File: src/rtl/ram_arb_pkg.sv
// Shared types and helpers for the RAM arbiter and other round-robin arbiters.
// Provides the arbiter state encoding and a rotate-priority grant function.
package ram_arb_pkg;

  localparam int MAX_REQ = 4;
  localparam int IDX_W   = 2;

  typedef enum logic [1:0] {
    IDLE   = 2'd0,
    GRANT  = 2'd1,
    LOCKED = 2'd2
  } arb_state_e;

  // Zero-padded requests above NUM_REQ never win, so a fixed MAX_REQ-wide
  // rotation gives the same answer as a NUM_REQ-wide one.
  function automatic logic [MAX_REQ-1:0] rr_next(input logic [IDX_W-1:0] last,
                                                 input logic [MAX_REQ-1:0] req);
    logic [MAX_REQ-1:0] g;
    logic               found;
    g     = '0;
    found = 1'b0;
    for (int k = 1; k <= MAX_REQ; k++) begin
      for (int j = 0; j < MAX_REQ; j++) begin
        if (!found && req[j] && (j == ((int'(last) + k) % MAX_REQ))) begin
          g[j]  = 1'b1;
          found = 1'b1;
        end
      end
    end
    return g;
  endfunction

endpackage

File: src/rtl/rr_pick.sv
// Combinational rotate-priority picker: one-hot grant to the first requester
// found searching upward from i_last+1, wrapping around.
module rr_pick
  import ram_arb_pkg::*;
#(
  parameter int NUM_REQ = 2
) (
  input  logic [NUM_REQ-1:0] i_req,
  input  logic [IDX_W-1:0]   i_last,
  output logic [NUM_REQ-1:0] o_gnt
);

  logic [MAX_REQ-1:0] w_req_pad;
  logic [MAX_REQ-1:0] w_gnt_pad;

  assign w_req_pad = MAX_REQ'(i_req);
  assign w_gnt_pad = rr_next(i_last, w_req_pad);
  assign o_gnt     = w_gnt_pad[NUM_REQ-1:0];

  generate
    if (NUM_REQ < MAX_REQ) begin : g_pad
      logic w_unused_hi;
      assign w_unused_hi = |w_gnt_pad[MAX_REQ-1:NUM_REQ];
    end
  endgenerate

endmodule

File: src/rtl/ram_arbiter.sv
// Round-robin arbiter sharing one single-port synchronous RAM among NUM_REQ
// requesters, with burst lock and a one-cycle read tag for data steering.
module ram_arbiter
  import ram_arb_pkg::*;
#(
  parameter int DATA_WIDTH = 8,
  parameter int ADDR_WIDTH = 10,
  parameter int NUM_REQ    = 2
) (
  input  logic                          clk,
  input  logic                          rst,
  input  logic [NUM_REQ-1:0]            req,
  input  logic [NUM_REQ-1:0]            we,
  input  logic [NUM_REQ*ADDR_WIDTH-1:0] addr,
  input  logic [NUM_REQ*DATA_WIDTH-1:0] wdata,
  input  logic [NUM_REQ-1:0]            lock,
  output logic [NUM_REQ-1:0]            gnt,
  output logic [NUM_REQ-1:0]            rvalid,
  output logic [DATA_WIDTH-1:0]         rdata,
  output logic [DATA_WIDTH-1:0]         ram_data,
  output logic [ADDR_WIDTH-1:0]         ram_addr,
  output logic                          ram_we,
  input  logic [DATA_WIDTH-1:0]         ram_q
);

  localparam logic [IDX_W-1:0] LAST_RST = IDX_W'(NUM_REQ - 1);

  arb_state_e         r_state, w_state_next;
  logic [IDX_W-1:0]   r_last, w_last_next;
  logic [NUM_REQ-1:0] r_rd_tag;
  logic [NUM_REQ-1:0] w_pick, w_gnt;
  logic               w_hold;

  rr_pick #(.NUM_REQ(NUM_REQ)) u_pick (
    .i_req  (req),
    .i_last (r_last),
    .o_gnt  (w_pick)
  );

  // While locked, r_last still names the owner because it was the last grant.
  always_comb begin
    w_hold       = 1'b0;
    w_gnt        = '0;
    w_last_next  = r_last;
    w_state_next = IDLE;
    for (int j = 0; j < NUM_REQ; j++) begin
      if (j == int'(r_last)) begin
        w_hold = (r_state == LOCKED) && req[j] && lock[j];
      end
    end
    if (!rst) begin
      if (w_hold) begin
        for (int j = 0; j < NUM_REQ; j++) begin
          w_gnt[j] = (j == int'(r_last));
        end
        w_state_next = LOCKED;
      end else begin
        w_gnt = w_pick;
        for (int j = 0; j < NUM_REQ; j++) begin
          if (w_pick[j]) begin
            w_last_next  = IDX_W'(j);
            w_state_next = lock[j] ? LOCKED : GRANT;
          end
        end
      end
    end
  end

  always_comb begin
    ram_addr = '0;
    ram_data = '0;
    ram_we   = 1'b0;
    for (int j = 0; j < NUM_REQ; j++) begin
      if (w_gnt[j]) begin
        ram_addr = addr[j*ADDR_WIDTH +: ADDR_WIDTH];
        ram_data = wdata[j*DATA_WIDTH +: DATA_WIDTH];
        ram_we   = we[j];
      end
    end
  end

  always_ff @(posedge clk or posedge rst) begin
    if (rst) begin
      r_state  <= IDLE;
      r_last   <= LAST_RST;
      r_rd_tag <= '0;
    end else begin
      r_state  <= w_state_next;
      r_last   <= w_last_next;
      r_rd_tag <= w_gnt & ~we;
    end
  end

  assign gnt    = w_gnt;
  assign rvalid = r_rd_tag;
  assign rdata  = ram_q;

endmodule

File: config.mk
export PLATFORM = ihp-sg13g2
export DESIGN_NAME = ram_arbiter
export DESIGN_NICKNAME = d
export VERILOG_FILES = /design/src/rtl/ram_arb_pkg.sv /design/src/rtl/rr_pick.sv /design/src/rtl/ram_arbiter.sv
export SDC_FILE = /design/constraint.sdc
export NUM_CORES = 1
export LEC_CHECK = 0
export BUFFER_PORTS_ARGS = -buffer_cell sg13g2_buf_2
export CAP_MARGIN = 15
export CELL_PAD_IN_SITES_DETAIL_PLACEMENT = 0
export CELL_PAD_IN_SITES_GLOBAL_PLACEMENT = 1
export CORE_MARGIN = 20
export CORE_UTILIZATION = 26
export DETAILED_ROUTE_END_ITERATION = 8
export MAX_ROUTING_LAYER = Metal4
export PLACE_DENSITY_LB_ADDON = 0.08
export SYNTH_ARGS = -nofsm -noshare
export SYNTH_HDL_FRONTEND = slang
export SYNTH_HIERARCHICAL = 1
export SYNTH_SLANG_ARGS = --single-unit
File: constraint.sdc
create_clock -name clk -period 1.97 [get_ports clk]
set_clock_uncertainty 0.1 [all_clocks]
set_input_delay 0.2955 -clock clk [delete_from_list [all_inputs] [get_ports clk]]
set_output_delay 0.2955 -clock clk [all_outputs]
set_load 0.02 [all_outputs]
File: ihp-sg13g2_excerpts/config.mk
# From ihp-sg13g2/config.mk (excerpt)
# The design's config.mk overrides what is set with ?=.
export DONT_USE_CELLS += \
sg13g2_lgcp_1 \
sg13g2_sighold \
sg13g2_slgcp_1 \
sg13g2_dfrbp_2
export MIN_ROUTING_LAYER    ?= Metal2
export MAX_ROUTING_LAYER    ?= Metal5
File: ihp-sg13g2_excerpts/tech.lef
# From ihp-sg13g2/lef/sg13g2_tech.lef (excerpt)
LAYER Metal2
  TYPE ROUTING ;
  DIRECTION VERTICAL ;
  PITCH 0.48 ;
  WIDTH 0.20 ;
END Metal2
LAYER Metal3
  TYPE ROUTING ;
  DIRECTION HORIZONTAL ;
  PITCH 0.42 ;
  WIDTH 0.20 ;
END Metal3
LAYER Metal4
  TYPE ROUTING ;
  DIRECTION VERTICAL ;
  PITCH 0.48 ;
  WIDTH 0.20 ;
END Metal4
LAYER Metal5
  TYPE ROUTING ;
  DIRECTION HORIZONTAL ;
  PITCH 0.42 ;
  WIDTH 0.20 ;
END Metal5
# From ihp-sg13g2/lef/sg13g2_stdcell.lef (excerpt)
SITE CoreSite
  CLASS CORE ;
  SIZE 0.48 BY 3.78 ;
END CoreSite
File: ihp-sg13g2_excerpts/setRC.tcl
# From ihp-sg13g2/setRC.tcl (excerpt)
# Resistance in kohm and capacitance in pF, per um of wire. Final timing uses extracted values instead.
set_layer_rc -layer Metal2 -resistance 2.53519E-03 -capacitance 1.69121E-04
set_layer_rc -layer Metal3 -resistance 1.54329E-03 -capacitance 1.82832E-04
set_layer_rc -layer Metal4 -resistance 6.31424E-04 -capacitance 1.66454E-04
set_layer_rc -layer Metal5 -resistance 6.84051E-04 -capacitance 8.57431E-05
set_wire_rc -signal -resistance 2.07259E-03 -capacitance 1.73072E-04
set_wire_rc -clock -resistance 2.48603E-03 -capacitance 1.44812E-04
File: ihp-sg13g2_excerpts/cells.lib
/* Parts of the Liberty data used for synthesis and timing (excerpt, values as in the source).
   Cells: for some kinds of gate, the type with the most instances after synthesis of run 1. It also
   covers part of the worst setup path after layout of run 1. Some of that path's arcs have their
   delay table, with only the index points near the path's slews and loads. Of an arc's conditions,
   only those that set its delay on the path are kept. Other cells, attributes and tables are
   omitted. */
/* ihp-sg13g2/lib/sg13g2_stdcell_typ_1p20V_25C.lib */
library (sg13g2_stdcell_typ_1p20V_25C) {
  delay_model : table_lookup;
  capacitive_load_unit (1,pf);
  leakage_power_unit : "1pW";
  time_unit : "1ns";
  voltage_unit : "1V";
  input_threshold_pct_fall : 50;
  input_threshold_pct_rise : 50;
  nom_temperature : 25;
  nom_voltage : 1.2;
  output_threshold_pct_fall : 50;
  output_threshold_pct_rise : 50;
  slew_lower_threshold_pct_fall : 20;
  slew_lower_threshold_pct_rise : 20;
  slew_upper_threshold_pct_fall : 80;
  slew_upper_threshold_pct_rise : 80;
  operating_conditions (sg13g2_stdcell_typ_1p20V_25C) {
    process : 1;
    temperature : 25;
    voltage : 1.2;
  }
  lu_table_template (TIMING_DELAY_7x7ds1) {
    variable_1 : input_net_transition;
    variable_2 : total_output_net_capacitance;
  }
  cell (sg13g2_a21o_1) {
    area : 12.7008;
    cell_leakage_power : 158.296;
    pin (X) {
      direction : "output";
      function : "((A1*A2)+B1)";
      timing () {
        related_pin : "B1";
        timing_sense : positive_unate;
        timing_type : combinational;
        when : "(A1 * !A2)";
        cell_fall (TIMING_DELAY_7x7ds1) {
          index_1 ("0.0186, 0.0966");
          index_2 ("0.001, 0.0234, 0.039");
          values ( \
            "0.0901402, 0.154753, 0.190701", \
            "0.12255, 0.187535, 0.223801" \
          );
        }
      }
    }
    pin (A1) {
      direction : "input";
      capacitance : 0.00271758;
      rise_capacitance : 0.00270998;
      fall_capacitance : 0.00272519;
    }
    pin (A2) {
      direction : "input";
      capacitance : 0.00280734;
      rise_capacitance : 0.00285139;
      fall_capacitance : 0.00276328;
    }
    pin (B1) {
      direction : "input";
      capacitance : 0.00263163;
      rise_capacitance : 0.00269596;
      fall_capacitance : 0.00256731;
    }
  }
  cell (sg13g2_and2_1) {
    area : 9.072;
    pin (X) {
      direction : "output";
      function : "(A*B)";
      timing () {
        related_pin : "B";
        timing_sense : positive_unate;
        timing_type : combinational;
        cell_rise (TIMING_DELAY_7x7ds1) {
          index_1 ("0.0186, 0.0966");
          index_2 ("0.001, 0.0234, 0.039");
          values ( \
            "0.0708644, 0.139707, 0.183297", \
            "0.101782, 0.171414, 0.21506" \
          );
        }
      }
    }
    pin (A) {
      direction : "input";
      capacitance : 0.00254256;
      rise_capacitance : 0.00254437;
      fall_capacitance : 0.00254074;
    }
    pin (B) {
      direction : "input";
      capacitance : 0.00253612;
      rise_capacitance : 0.0025895;
      fall_capacitance : 0.00248274;
    }
  }
  cell (sg13g2_buf_1) {
    area : 7.2576;
    cell_leakage_power : 110.317;
    pin (X) {
      direction : "output";
      function : "A";
    }
    pin (A) {
      direction : "input";
      capacitance : 0.00226339;
      rise_capacitance : 0.00229273;
      fall_capacitance : 0.00223405;
    }
  }
  cell (sg13g2_buf_2) {
    area : 9.072;
    pin (X) {
      direction : "output";
      function : "A";
      timing () {
        related_pin : "A";
        timing_sense : positive_unate;
        timing_type : combinational;
        cell_fall (TIMING_DELAY_7x7ds1) {
          index_1 ("0.0186, 0.0966");
          index_2 ("0.001, 0.0468, 0.078");
          values ( \
            "0.0610477, 0.122568, 0.157706", \
            "0.0973287, 0.160149, 0.195372" \
          );
        }
      }
    }
    pin (A) {
      direction : "input";
      capacitance : 0.00261926;
      rise_capacitance : 0.002663;
      fall_capacitance : 0.00257552;
    }
  }
  cell (sg13g2_dfrbpq_1) {
    area : 48.9888;
    cell_leakage_power : 510.516;
    pin (Q) {
      direction : "output";
      function : "IQ";
    }
    pin (CLK) {
      direction : "input";
      capacitance : 0.00276968;
      rise_capacitance : 0.00296935;
      fall_capacitance : 0.00253673;
    }
    pin (D) {
      direction : "input";
      capacitance : 0.00141962;
      rise_capacitance : 0.00140953;
      fall_capacitance : 0.00142972;
    }
    pin (RESET_B) {
      direction : "input";
      capacitance : 0.00508666;
      rise_capacitance : 0.00509659;
      fall_capacitance : 0.00507838;
    }
    ff (IQ,IQN) {
      clear : "RESET_B'";
      clocked_on : "CLK";
      next_state : "D";
    }
  }
  cell (sg13g2_inv_1) {
    area : 5.4432;
    cell_leakage_power : 63.0032;
    pin (Y) {
      direction : "output";
      function : "!(A)";
      timing () {
        related_pin : "A";
        timing_sense : negative_unate;
        timing_type : combinational;
        cell_fall (TIMING_DELAY_7x7ds1) {
          index_1 ("0.0186, 0.0966");
          index_2 ("0.001, 0.0234, 0.039");
          values ( \
            "0.0198838, 0.0721482, 0.106608", \
            "0.0396842, 0.11785, 0.155482" \
          );
        }
      }
    }
    pin (A) {
      direction : "input";
      capacitance : 0.00286745;
      rise_capacitance : 0.0029192;
      fall_capacitance : 0.00281571;
    }
  }
  cell (sg13g2_nor3_1) {
    area : 9.072;
    cell_leakage_power : 95.0841;
    pin (Y) {
      direction : "output";
      function : "!(A+B+C)";
      timing () {
        related_pin : "C";
        timing_sense : negative_unate;
        timing_type : combinational;
        cell_fall (TIMING_DELAY_7x7ds1) {
          index_1 ("0.0186, 0.0966, 0.174, 0.3294");
          index_2 ("0.001, 0.0234");
          values ( \
            "0.0238641, 0.073307", \
            "0.0474234, 0.119443", \
            "0.0598103, 0.153787", \
            "0.0751983, 0.2049" \
          );
        }
      }
    }
    pin (A) {
      direction : "input";
      capacitance : 0.00301098;
      rise_capacitance : 0.00297013;
      fall_capacitance : 0.00305182;
    }
    pin (B) {
      direction : "input";
      capacitance : 0.00302226;
      rise_capacitance : 0.00301265;
      fall_capacitance : 0.00303188;
    }
    pin (C) {
      direction : "input";
      capacitance : 0.00289876;
      rise_capacitance : 0.00297618;
      fall_capacitance : 0.00282134;
    }
  }
}
Cells and area after synthesis of run 1, for the excerpt's cell types
Instances and area: inv_1 (count 24, area 130.6 sq um); nor3_1 (count 21, area 190.5 sq um); a21o_1 (count 19, area 241.3 sq um); buf_1 (count 8, area 58.1 sq um); dfrbpq_1 (count 5, area 244.9 sq um); and2_1 (count 1, area 9.1 sq um); buf_2 (count 1, area 9.1 sq um); types not in the excerpt (14) (count 29, area 342.9 sq um); total (count 108, area 1226.5 sq um).

Worst setup path after layout of run 1, arc by arc
Extracted parasitics: loads include the wires, and delays are computed at the effective capacitance, not at the whole load.

Path kind: register to output. Clock arrival at the launching flip-flop: 0.1400 ns.

Arc by arc: dfrbpq_1 (pins CLK to Q, edges rise to rise, wire delay to the input 0.0000 ns, slew at the input 0.0336 ns, fanout 4, load 0.0149 pF, cell delay 0.2039 ns, output arrival 0.3439 ns); inv_1 (pins A to Y, edges rise to fall, wire delay to the input 0.0002 ns, slew at the input 0.0688 ns, fanout 3, load 0.0129 pF, cell delay 0.0692 ns, output arrival 0.4133 ns); o21ai_1 (pins A1 to Y, edges fall to rise, wire delay to the input 0.0001 ns, slew at the input 0.0546 ns, fanout 1, load 0.0044 pF, cell delay 0.1037 ns, output arrival 0.5171 ns); and2_1 (pins B to X, edges rise to rise, wire delay to the input 0.0000 ns, slew at the input 0.0800 ns, fanout 4, load 0.0214 pF, cell delay 0.1582 ns, output arrival 0.6753 ns); nor2b_2 (pins A to Y, edges rise to fall, wire delay to the input 0.0002 ns, slew at the input 0.0968 ns, fanout 3, load 0.0170 pF, cell delay 0.0682 ns, output arrival 0.7437 ns); a21oi_2 (pins B1 to Y, edges fall to rise, wire delay to the input 0.0002 ns, slew at the input 0.0472 ns, fanout 5, load 0.0205 pF, cell delay 0.1092 ns, output arrival 0.8532 ns); buf_1 (pins A to X, edges rise to rise, wire delay to the input 0.0001 ns, slew at the input 0.1090 ns, fanout 8, load 0.0371 pF, cell delay 0.1904 ns, output arrival 1.0437 ns); nor3_1 (pins C to Y, edges rise to fall, wire delay to the input 0.0007 ns, slew at the input 0.1568 ns, fanout 1, load 0.0056 pF, cell delay 0.0753 ns, output arrival 1.1197 ns); a21o_1 (pins B1 to X, edges fall to fall, wire delay to the input 0.0001 ns, slew at the input 0.0539 ns, fanout 1, load 0.0034 pF, cell delay 0.1116 ns, output arrival 1.2314 ns); buf_2 (pins A to X, edges fall to fall, wire delay to the input 0.0000 ns, slew at the input 0.0284 ns, fanout 1, load 0.0246 pF, cell delay 0.0972 ns, output arrival 1.3286 ns).

Data arrival time: 1.3290 ns. Data required time: 1.5745 ns. Slack: 0.2455 ns.

==> results of run 1 <==
-- what timing repair did --
| item | in CTS | in global routing |
|---|---|---|
| setup endpoints to repair | 0 | 4 |
| setup buffers | 0 | 0 |
| resized for setup | 0 | 2 |
-- final timing paths --
kind | start | endpoint | slack (ns)
min in group asynchronous | rst | r_state[1] | 0.48
min | we[1] | rvalid[1] | 0.17
min reg2reg | r_last[0] | r_last[0] | 0.26
max in group asynchronous | rst | rvalid[0] | 1.27
max reg2reg | r_last[0] | rvalid[1] | 0.82
max | r_last[0] | ram_data[3] | 0.25
-- metrics by stage --
step,setup slack [ns],instance area [um^2],util,std cells
floorplan,0.556,1230,-,109
global placement,0.288,1730,0.395,170
detailed placement,0.271,1730,0.395,170
CTS,0.188,1760,0.402,174
global route,0.0449,1770,0.403,174
finish,0.246,1770,0.403,174
-- layer usage --
| metal | up-vias | part of all wire |
|---|---|---|
| Metal4 | 0 | 0.0052 |
| Metal2 | 332 | 0.53 |
| Metal3 | 12 | 0.46 |
| Metal5 | - | 0 |
| Metal1 | 479 | - |
-- logic make-up (layout without fill, tap and decap cells) --
group / Yosys count / after routing / share of synthesized area
other: 1 / 2 / 0.00592
AOI/OAI and AO/OA: 30 / 30 / 0.293
and+or+nand+nor: 35 / 35 / 0.263
DFF: 5 / 5 / 0.200
buffers and inverters: 37 / 102 / 0.238
-- worst register-to-register path: cells and delay by family, from the launching register on --
kind | cells | stage delay (ns)
AND/OR/NAND/NOR | 2 | 0.29
flip-flops | 1 | 0.20
buffers and inverters | 1 | 0.07
AO/OA/AOI/OAI | 3 | 0.37
-- where the power goes --
part / total [mW] / switching [mW] / internal (mW)
registers: 0.150 / 0.00299 / 0.147
logic: 0.142 / 0.0752 / 0.0664
clock network: 0.0551 / 0.0237 / 0.0313
-- cell usage in the layout (no fill, tap or decap) --
cell type / Yosys / final
sg13g2_nor2_1: 4 / 4
sg13g2_buf_1: 8 / 7
sg13g2_tielo: 1 / 2
sg13g2_a21o_1: 19 / 19
sg13g2_a221oi_1: 1 / 1
sg13g2_inv_1: 24 / 25
sg13g2_buf_2: 1 / 70
sg13g2_nand3b_1: 1 / 1
sg13g2_a21oi_1: 4 / 4
sg13g2_nand2b_2: 1 / 1
sg13g2_and3_1: 1 / 1
sg13g2_nor2b_1: 3 / 2
sg13g2_or2_1: 1 / 1
sg13g2_dfrbpq_1: 5 / 5
sg13g2_a22oi_1: 1 / 1
sg13g2_nand3_1: 2 / 2
sg13g2_o21ai_1: 3 / 3
sg13g2_and2_1: 1 / 1
sg13g2_nor3_1: 21 / 21
sg13g2_a21oi_2: 2 / 2
sg13g2_nor2b_2: 0 / 1
-- synth_stat cells --
cell,n,area [um^2]
sg13g2_nor2_1,4,29.0
sg13g2_inv_1,24,131
sg13g2_and3_1,1,12.7
sg13g2_tielo,1,7.26
sg13g2_a21o_1,19,241
sg13g2_nor2b_1,3,27.2
sg13g2_a22oi_1,1,10.8
sg13g2_buf_8,4,94.3
sg13g2_or2_1,1,9.07
sg13g2_buf_1,8,58.1
sg13g2_o21ai_1,3,27.2
sg13g2_nand3b_1,1,12.7
sg13g2_buf_2,1,9.07
sg13g2_nor3_1,21,191
sg13g2_a21oi_2,2,29.0
sg13g2_dfrbpq_1,5,245
sg13g2_and2_1,1,9.07
sg13g2_nand2b_2,1,14.5
sg13g2_nand3_1,2,18.1
sg13g2_a221oi_1,1,14.5
sg13g2_a21oi_1,4,36.3
-- state kept, by name, summed over array words and instances (netlist names) --
| name | flops |
|---|---|
| r_state | 2 |
| rvalid | 2 |
| r_last | 1 |
-- final cells by class --
| cell class | instances | area, um^2 |
|---|---|---|
| fill | 302 | 2610 |
| multi-input combinational | 65 | 686 |
| timing repair buffer | 74 | 659 |
| sequential | 5 | 245 |
| inverter | 24 | 131 |
| clock buffer | 3 | 27.2 |
| tie | 2 | 14.5 |
| clock inverter | 1 | 5.44 |
==> out/results.env, run 1 <==
OUTCOME='completed'
VIAS=823
WORSTPATHCELLLIST='inv_1 > o21ai_1 > and2_1 > nor2b_2 > a21oi_2 > buf_1 > nor3_1 > a21o_1 > buf_2'
CLKTRANSATPATHREGS_NS=0.03
FINALSETUPVIOLATIONS=0
HOLD_PATH_CLASS='input port to flop'
CLOCKROOTBUFFER='sg13g2_buf_2'
CRIT_PATH_START_KIND='flop'
AREA_OF_THE_DIE_UM2=11800
DETAILEDPLACEMENTHPWL_UM=3590
DIE_H_UM=109
YS.WARNINGS.COUNT=4
TRITONCTS.NUM_BUFFERS=3
DIODES=0
TIGHTEST_SLEW_NS=0.323
PLACE.PORT_BUFFERS=66
CRITICAL_PATH.ENDPOINT_TYPE='output pin'
CTS_HOLD_REPAIR.BUFFERS=0
WIDTH_OF_THE_CHIP_UM=109
ROUTE.DETAILED.WL_PER_INST_UM=23.0
MIN_PERIOD_NS=1.72
WL_METAL4_UM=21
GLOBALROUTEOVERFLOWTOTAL=0
TNS_NS=0
MAX_FREQ_MHz=580
YS_FF_LATCH=5
ROUTE.METAL3.WL_UM=1840
SYN_TO_FINAL_GROWTH_PCT=44.1
LAYOUT-DRIVE-GT1-SHARE=0.425
WORST_HOLD_SLACK_ACROSS_ALL_ENDPOINTS_NS=0.170
WORST_SLEW_MARGIN_REL=0.871
USE_METAL4=0.00161
SYNTHESIS.AREA_PER_INSTANCE_UM2=11.4
CRIT_PATH_MAX_INCR_DELAY_NS=0.20
IOPINCOUNT=83
CAP_VIOL_MAX_COUNT=0
WL_METAL2_UM=2140
SYN-CELL-AREA_UM2=1230
CRIT_PATH_MAX_FANOUT=8
CLOCK_TREE.HTREE_LEVEL_COUNT=1
GRTUSAGETOTAL=0.0660
VIAS_IN_THE_FIRST_GLOBAL_ROUTE=934
GRT_START_MAX_NET_PINS=9
POSTSYNTHCELLCOUNT=108
MIN_DELAY_PATH_DEPTH=2
CLKLATENCYLATEPIN_NS=0.14
N_TAP_CELL=0
CRIT_BUF_INV=3
DESIGN.FINAL.NETS=227
BUSIEST_LAYER='Metal2'
CLOCKBUFFERDEPTH=2
POST-ROUTE-PERIOD-UTIL=0.875
TIMING_WORST_SETUP_PATH_TYPE='flop to output pin'
CRITICAL_PATH_CELL_WITH_THE_HIGHEST_STAGE_DELAY='sg13g2_dfrbpq_1'
CRIT_ARRIVAL_NS=1.33
ROUTE.DETAILED.DRC=0
ROW_COUNT=17
GP_ROUTABILITY_CONGESTION=0.730
ROUTED_VIA_DENSITY=4.73
CPLARGESTDELAYFAMILY='buffers and inverters'
CRIT_CELLS=9
POWER_DENSITY_OF_THE_PLACED_CELLS_nW_PER_UM2=196
SYNTH-SEQ-AREA-SHARE=0.200
CTS_TREE='done'
IRDROPWORSTVDD_mV=0.545
DRT-PASS1-ITER-COUNT=3
REQUIRED_NS=1.57
ROUTE.ANTENNA.REMAINING_NETS=0
FLOORPLAN.INITIALDENSITY=0.280
SINK_COUNT=5
CORE_AREA_UM2=4380
FINALHOLDVIOLATIONS=0
GRT_PASS1_WL_UM=6180
DRT_FIRST_ITER_VIOLATIONS=24
TOTAL_LENGTH_OF_ROUTED_WIRES_UM=4010
SYNTH.LIB_CELLS_USED.DISTINCT=21
GRT.METAL2_USAGE=0.115
DRV_FANOUT=0
REPORT.FINAL.SLEW_VIOL_COUNT=0
POWER_LEAKAGE_nW=169
REG2REG_DEPTH=6
ANTENNA_FOUND_INITIAL=0
REPORT.POWER.TOTAL_mW=0.347
GRT.METAL3_USAGE=0.0777
RSZ0062_AT_GRT='no'
No activity file was read; power rests on OpenSTA's default activity.
==> run 2, diff against run 1 <==
--- a/config.mk
+++ b/config.mk
@@ -13,7 +13,7 @@
 export CORE_UTILIZATION = 26
 export DETAILED_ROUTE_END_ITERATION = 8
 export MAX_ROUTING_LAYER = Metal4
-export PLACE_DENSITY_LB_ADDON = 0.08
+export PLACE_DENSITY_LB_ADDON = 0.12
 export SYNTH_ARGS = -nofsm -noshare
 export SYNTH_HDL_FRONTEND = slang
 export SYNTH_HIERARCHICAL = 1
==> run 2 against run 1 <==
Compared with the run above:
- final area fell by 0.31%
- setup slack got worse by 0.021 ns
- sequential share of layout area barely moved
- combinational power barely moved
- non-clock buffer count did not move
- maximum frequency fell by 1.2%
- first-iteration DRC count rose by 25%
- via count rose by 1.3%
- total power barely moved
- critical path depth did not move
- sequential power barely moved
- critical endpoint is now ram_data[0]
- highest routed layer unchanged
==> out/results.env, run 2 (synthesized netlist as in run 1, its figures left out) <==
OUTCOME='completed'
TIMING_WORST_SETUP_PATH_TYPE='flop to output pin'
CRIT_PATH_MAX_FANOUT=8
LAYOUT.CELL_AREA.NON_FILLER_UM2=1760
CRIT_ARRIVAL_NS=1.35
RSZ0062_AT_GRT='no'
REPORT.POWER.TOTAL_mW=0.346
MOST_FREQUENT_STANDARD_CELL_IN_THE_LAYOUT_EXCLUDING_FILL_AND_TAP_CELLS='sg13g2_buf_2'
DESIGN.FINAL.NETS=227
TNS_NS=0
SYN_TO_FINAL_GROWTH_PCT=43.6
AREA_OF_THE_DIE_UM2=11800
REQUIRED_NS=1.57
GRT_PASS1_WL_UM=6050
CAP_VIOL_MAX_COUNT=0
FINALHOLDVIOLATIONS=0
TRITONCTS.NUM_BUFFERS=3
CRIT_PATH_MAX_INCR_DELAY_NS=0.20
FLOORPLAN.INITIALDENSITY=0.280
DIE_H_UM=109
ROUTE.DETAILED.WL_PER_INST_UM=22.7
N_TAP_CELL=0
POST_CTS_RESIZE_COUNT=0
CTS_HOLD_REPAIR.BUFFERS=0
IRDROPWORSTVDD_mV=0.497
CLKLATENCYLATEPIN_NS=0.14
ROUTE.METAL3.WL_UM=1730
GRT_START_MAX_NET_PINS=9
CRITICAL_PATH.ENDPOINT_TYPE='output pin'
FINALSETUPVIOLATIONS=0
HOLD_PATH_CLASS='input port to flop'
TOTAL_PLACED_CELLS_INCLUDING_TAP_CELLS=170
CRITICAL_PATH.STARTPOINT='r_last[0]'
GP_ROUTABILITY_CONGESTION=0.752
SINK_COUNT=5
CRITICAL_PATH.REG2REG.STARTPOINT='r_last[0]'
TOP_SIGNAL_LAYER_USED='Metal4'
ROW_COUNT=17
ANTENNA_FOUND_INITIAL=0
GRTUSAGETOTAL=0.0649
PRE_CTS_SLACK_NS=0.291
DRT-PASS1-ITER-COUNT=4
POWER_LEAKAGE_nW=169
PLACED_CELL_AREA_UM2=1730
MOST_FREQUENT_CELLS_IN_THE_LAYOUT='sg13g2_buf_2 (69), sg13g2_inv_1 (25), sg13g2_nor3_1 (21), sg13g2_a21o_1 (19), sg13g2_buf_1 (8)'
WORST_SLEW_MARGIN_REL=0.883
HOLD_PATH_STARTPOINT='we[1]'
CLOCK_TREE.HTREE_LEVEL_COUNT=1
IOPINCOUNT=83
ROUTED_VIA_DENSITY=4.79
FINAL.SETUP.WORST_SLACK_NS=0.224
ROUTE.ANTENNA.REMAINING_NETS=0
WORSTPATHCELLLIST='inv_1 > nor2_1 > a21oi_1 > nor2b_1 > a21oi_2 > buf_1 > nor3_1 > a21o_1 > buf_2'
PLACE.PORT_BUFFERS=66
LAYOUT-DRIVE-GT1-SHARE=0.414
DRV_FANOUT=0
VIAS_IN_THE_FIRST_GLOBAL_ROUTE=903
GLOBALROUTEOVERFLOWTOTAL=0
CTS_TREE='done'
CLOCKBUFFERDEPTH=2
REPORT.FINAL.SLEW_VIOL_COUNT=0
CRITICAL_PATH_CELL_WITH_THE_HIGHEST_STAGE_DELAY='sg13g2_dfrbpq_1'
WL_METAL4_UM=36
MIN_PERIOD_NS=1.75
VIAS=834
TIGHTEST_SLEW_NS=0.293
WORST_HOLD_SLACK_ACROSS_ALL_ENDPOINTS_NS=0.169
DETAILEDPLACEMENTHPWL_UM=3560
DRT_FIRST_ITER_VIOLATIONS=30
CORE_AREA_UM2=4380
MAX_FREQ_MHz=573
POSTCTSSETUPREPAIRBUFS=0
CLOCKROOTBUFFER='sg13g2_buf_2'
POWER_DENSITY_OF_THE_PLACED_CELLS_nW_PER_UM2=197
FINAL-INSTANCE-COUNT-EXCL-FILL=174
ROUTE.DETAILED.DRC=0
DIODES=0
CRIT_PATH_START_KIND='flop'
WIDTH_OF_THE_CHIP_UM=109
WL_METAL2_UM=2180
POSTLAYOUTCOREUTIL=0.402
POST-ROUTE-PERIOD-UTIL=0.886
TOTAL_LENGTH_OF_ROUTED_WIRES_UM=3950
CLKTRANSATPATHREGS_NS=0.04
## run 2: cell types whose count changed in the layout (fill, tap and decap cells not counted)
cell            before  now
sg13g2_nor2b_2       1    0
sg13g2_buf_2        70   69
sg13g2_nor2b_1       2    3
sg13g2_buf_1         7    8
## run 2: layer usage
layer	track usage	vias to the layer above
Metal4	0.00282	0
Metal5	-	-
Metal2	0.118	340
Metal1	-	478
Metal3	0.0717	16
## run 2: worst max-delay path: cells and delay by family (launching register included)
| family | cells | cell delay (ns) |
|---|---|---|
| AOI/OAI and AO/OA | 3 | 0.32 |
| buffers and inverters | 3 | 0.33 |
| DFF | 1 | 0.20 |
| and+or+nand+nor | 3 | 0.37 |
## run 2: final timing paths
check | endpoint | slack [ns] | depth (start not counted)
max reg2reg | rvalid[1] | 0.88 | 6
min in group asynchronous | r_state[0] | 0.49 | 3
max | ram_data[0] | 0.22 | 9
min | rvalid[1] | 0.17 | 2
min reg2reg | r_last[0] | 0.26 | 2
max in group asynchronous | rvalid[1] | 1.26 | 3
## run 2: area by class of cell
cell class                 count  area [um^2]
multi-input combinational     65          682
inverter                      24          131
clock inverter                 1         5.44
tie                            2         14.5
sequential                     5          245
fill                         307         2620
timing repair buffer          74          657
clock buffer                   3         27.2
## run 2: power by group
group	switching, mW	internal [mW]
logic	0.0737	0.0656
registers	0.00314	0.147
clock network	0.0256	0.0313
==> run 3, diff against run 2 <==
--- a/config.mk
+++ b/config.mk
@@ -14,6 +14,7 @@
 export DETAILED_ROUTE_END_ITERATION = 8
 export MAX_ROUTING_LAYER = Metal4
 export PLACE_DENSITY_LB_ADDON = 0.12
+export SETUP_SLACK_MARGIN = 0.3
 export SYNTH_ARGS = -nofsm -noshare
 export SYNTH_HDL_FRONTEND = slang
 export SYNTH_HIERARCHICAL = 1
==> run 3 against run 2 <==
Compared with the run above:
- critical path depth is the same
- non-clock buffer count grew 12
- sequential cell count is the same
- critical path type unchanged
- worst hold slack lost 0.0017 ns
- largest cell class is now non-clock buffers
- via count grew 7.1%
- total power grew 14%
- maximum frequency grew 8.1%
==> out/results.env, run 3 (synthesized netlist as in run 1, its figures left out) <==
GRTUSAGETOTAL=0.0654
DRT_FIRST_ITER_VIOLATIONS=44
CRIT_PATH_START_KIND='flop'
FINALSETUPVIOLATIONS=0
DETAILEDPLACEMENTHPWL_UM=3560
GLOBALROUTEOVERFLOWTOTAL=0
FLOORPLAN.INITIALDENSITY=0.280
RSZ0062_AT_GRT='no'
CRIT_ARRIVAL_NS=1.22
ROUTE.DETAILED.DRC=0
REG2REG_DEPTH=8
POWER.SWITCHING_mW=0.114
TIMING_WORST_SETUP_PATH_TYPE='flop to output pin'
ROUTE.ANTENNA.REMAINING_NETS=0
MOST_FREQUENT_CELLS_IN_THE_LAYOUT='sg13g2_buf_2 (63), sg13g2_inv_1 (24), sg13g2_nor3_1 (21), sg13g2_a21o_1 (19), sg13g2_buf_8 (13)'
MIN_PERIOD_NS=1.61
N_TAP_CELL=0
SWSHARE=0.289
CTS_TREE='done'
HOLD_PATH_CLASS='input port to flop'
CLOCKBUFFERDEPTH=2
ROUTE.DETAILED.WL_PER_INST_UM=23.2
CORE_AREA_UM2=4380
CAP_VIOL_MAX_COUNT=0
CRITICAL_PATH.ENDPOINT_TYPE='output pin'
AREA_OF_THE_DIE_UM2=11800
REQUIRED_NS=1.57
ROW_COUNT=17
IOPINCOUNT=83
TOTAL_LENGTH_OF_ROUTED_WIRES_UM=4320
SEQ_POWER_SHARE=0.384
CRIT_PATH_MAX_FANOUT=5
DRT-PASS1-ITER-COUNT=4
CLOCK_TREE.HTREE_LEVEL_COUNT=1
DIODES=0
VIAS=893
TNS_NS=0
DIE_H_UM=109
TOTAL_PLACED_CELLS_INCLUDING_TAP_CELLS=170
ROUTED_VIA_DENSITY=4.80
SINK_COUNT=5
CLKTRANSATPATHREGS_NS=0.04
CLOCKROOTBUFFER='sg13g2_buf_2'
OUTCOME='completed'
PLACE.PORT_BUFFERS=66
TRITONCTS.NUM_BUFFERS=3
PWR-SHARE-COMB=0.472
CELL_INTERNAL_POWER_DISSIPATION_mW=0.282
POWER_DENSITY_OF_THE_PLACED_CELLS_nW_PER_UM2=190
IRDROPWORSTVDD_mV=0.794
FINALHOLDVIOLATIONS=0
DESIGN.FINAL.NETS=239
CLKLATENCYLATEPIN_NS=0.14
GRT_START_MAX_NET_PINS=9
MIN_DELAY_PATH_DEPTH=2
REPORT.POWER.TOTAL_mW=0.396
LAYOUT-DRIVE-GT1-SHARE=0.462
GP_ROUTABILITY_CONGESTION=0.752
ANTENNA_FOUND_INITIAL=0
PWR-SHARE-CLK=0.143
MOST_FREQUENT_STANDARD_CELL_IN_THE_LAYOUT_EXCLUDING_FILL_AND_TAP_CELLS='sg13g2_buf_2'
POST-ROUTE-PERIOD-UTIL=0.820
FINAL-INSTANCE-COUNT-EXCL-FILL=186
WIDTH_OF_THE_CHIP_UM=109
CTS_HOLD_REPAIR.BUFFERS=0
POWER_LEAKAGE_nW=159
SYN_TO_FINAL_GROWTH_PCT=69.8
MAX_FREQ_MHz=619
VIAS_IN_THE_FIRST_GLOBAL_ROUTE=918
DRV_FANOUT=0
REPORT.FINAL.SLEW_VIOL_COUNT=0
GRT_PASS1_WL_UM=6090
WORST_HOLD_SLACK_ACROSS_ALL_ENDPOINTS_NS=0.167
TIGHTEST_SLEW_NS=0.160
WORST_SLEW_MARGIN_REL=0.936
[run 3: cell types whose count changed in the layout (fill, tap and decap cells not counted), sizes merged]
cell and delta:
buf +12
[run 3: stage by stage]
stage	util	area (um^2)	worst slack, ns
5_1_grt	0.476	2080	0.266
3_5_place_dp	0.395	1730	0.291
6_report	0.476	2080	0.355
4_1_cts	0.410	1800	0.289
2_1_floorplan	-	1230	0.556
3_3_place_gp	0.395	1730	0.296
[run 3: layout make-up]
type	count	area (um^2)
clock inverters	1	5.44
inverters	24	136
multi-input cells	65	693
flip-flops and latches	5	247
clock buffers	3	27.2
fillers	292	2300
repair buffers	86	960
tie cells	2	14.5
[run 3: path summary, 6_finish.rpt]
path                                start           to  slack [ns]
worst max-delay path            r_last[0]  ram_data[2]        0.36
worst min-delay path                we[1]    rvalid[1]        0.17
worst max register to register  r_last[0]    rvalid[1]        0.84
worst min register to register  r_last[0]    r_last[0]        0.28
max in group asynchronous             rst    rvalid[1]        1.26
min in group asynchronous             rst    r_last[0]        0.48
[run 3: worst max-delay path: stages, from the launching register on]
cell	delay, ns
sg13g2_dfrbpq_2	0.22
sg13g2_inv_4	0.04
sg13g2_o21ai_1	0.08
sg13g2_and2_2	0.14
sg13g2_o21ai_1	0.09
sg13g2_a21oi_2	0.11
sg13g2_buf_8	0.10
sg13g2_buf_2	0.09
sg13g2_a21o_1	0.13
sg13g2_buf_8	0.09
[run 3: power groups by stage]
stage	clock network, mW	registers [mW]	logic (mW)
2_1_floorplan	0	0.151	0.0902
3_3_place_gp	0	0.151	0.140
3_5_place_dp	0	0.152	0.141
4_1_cts	0.0579	0.150	0.145
5_1_grt	0.0666	0.153	0.201
6_report	0.0568	0.152	0.187
[run 3: what timing repair did]
action,4_1_cts,5_1_grt
endpoints found under the setup margin,18,20
pin swaps,2,14
cloned,0,0
setup buffers,3,9
gates resized for setup,6,22
[run 3: per-layer routing]
layer / GRT usage / vias up / routed length [um] / share of wire
Metal5: - / - / 0 / 0
Metal4: 0.00282 / 0 / 55 / 0.013
Metal3: 0.0726 / 21 / 1790 / 0.41
Metal2: 0.118 / 369 / 2480 / 0.57
Metal1: - / 503 / - / -
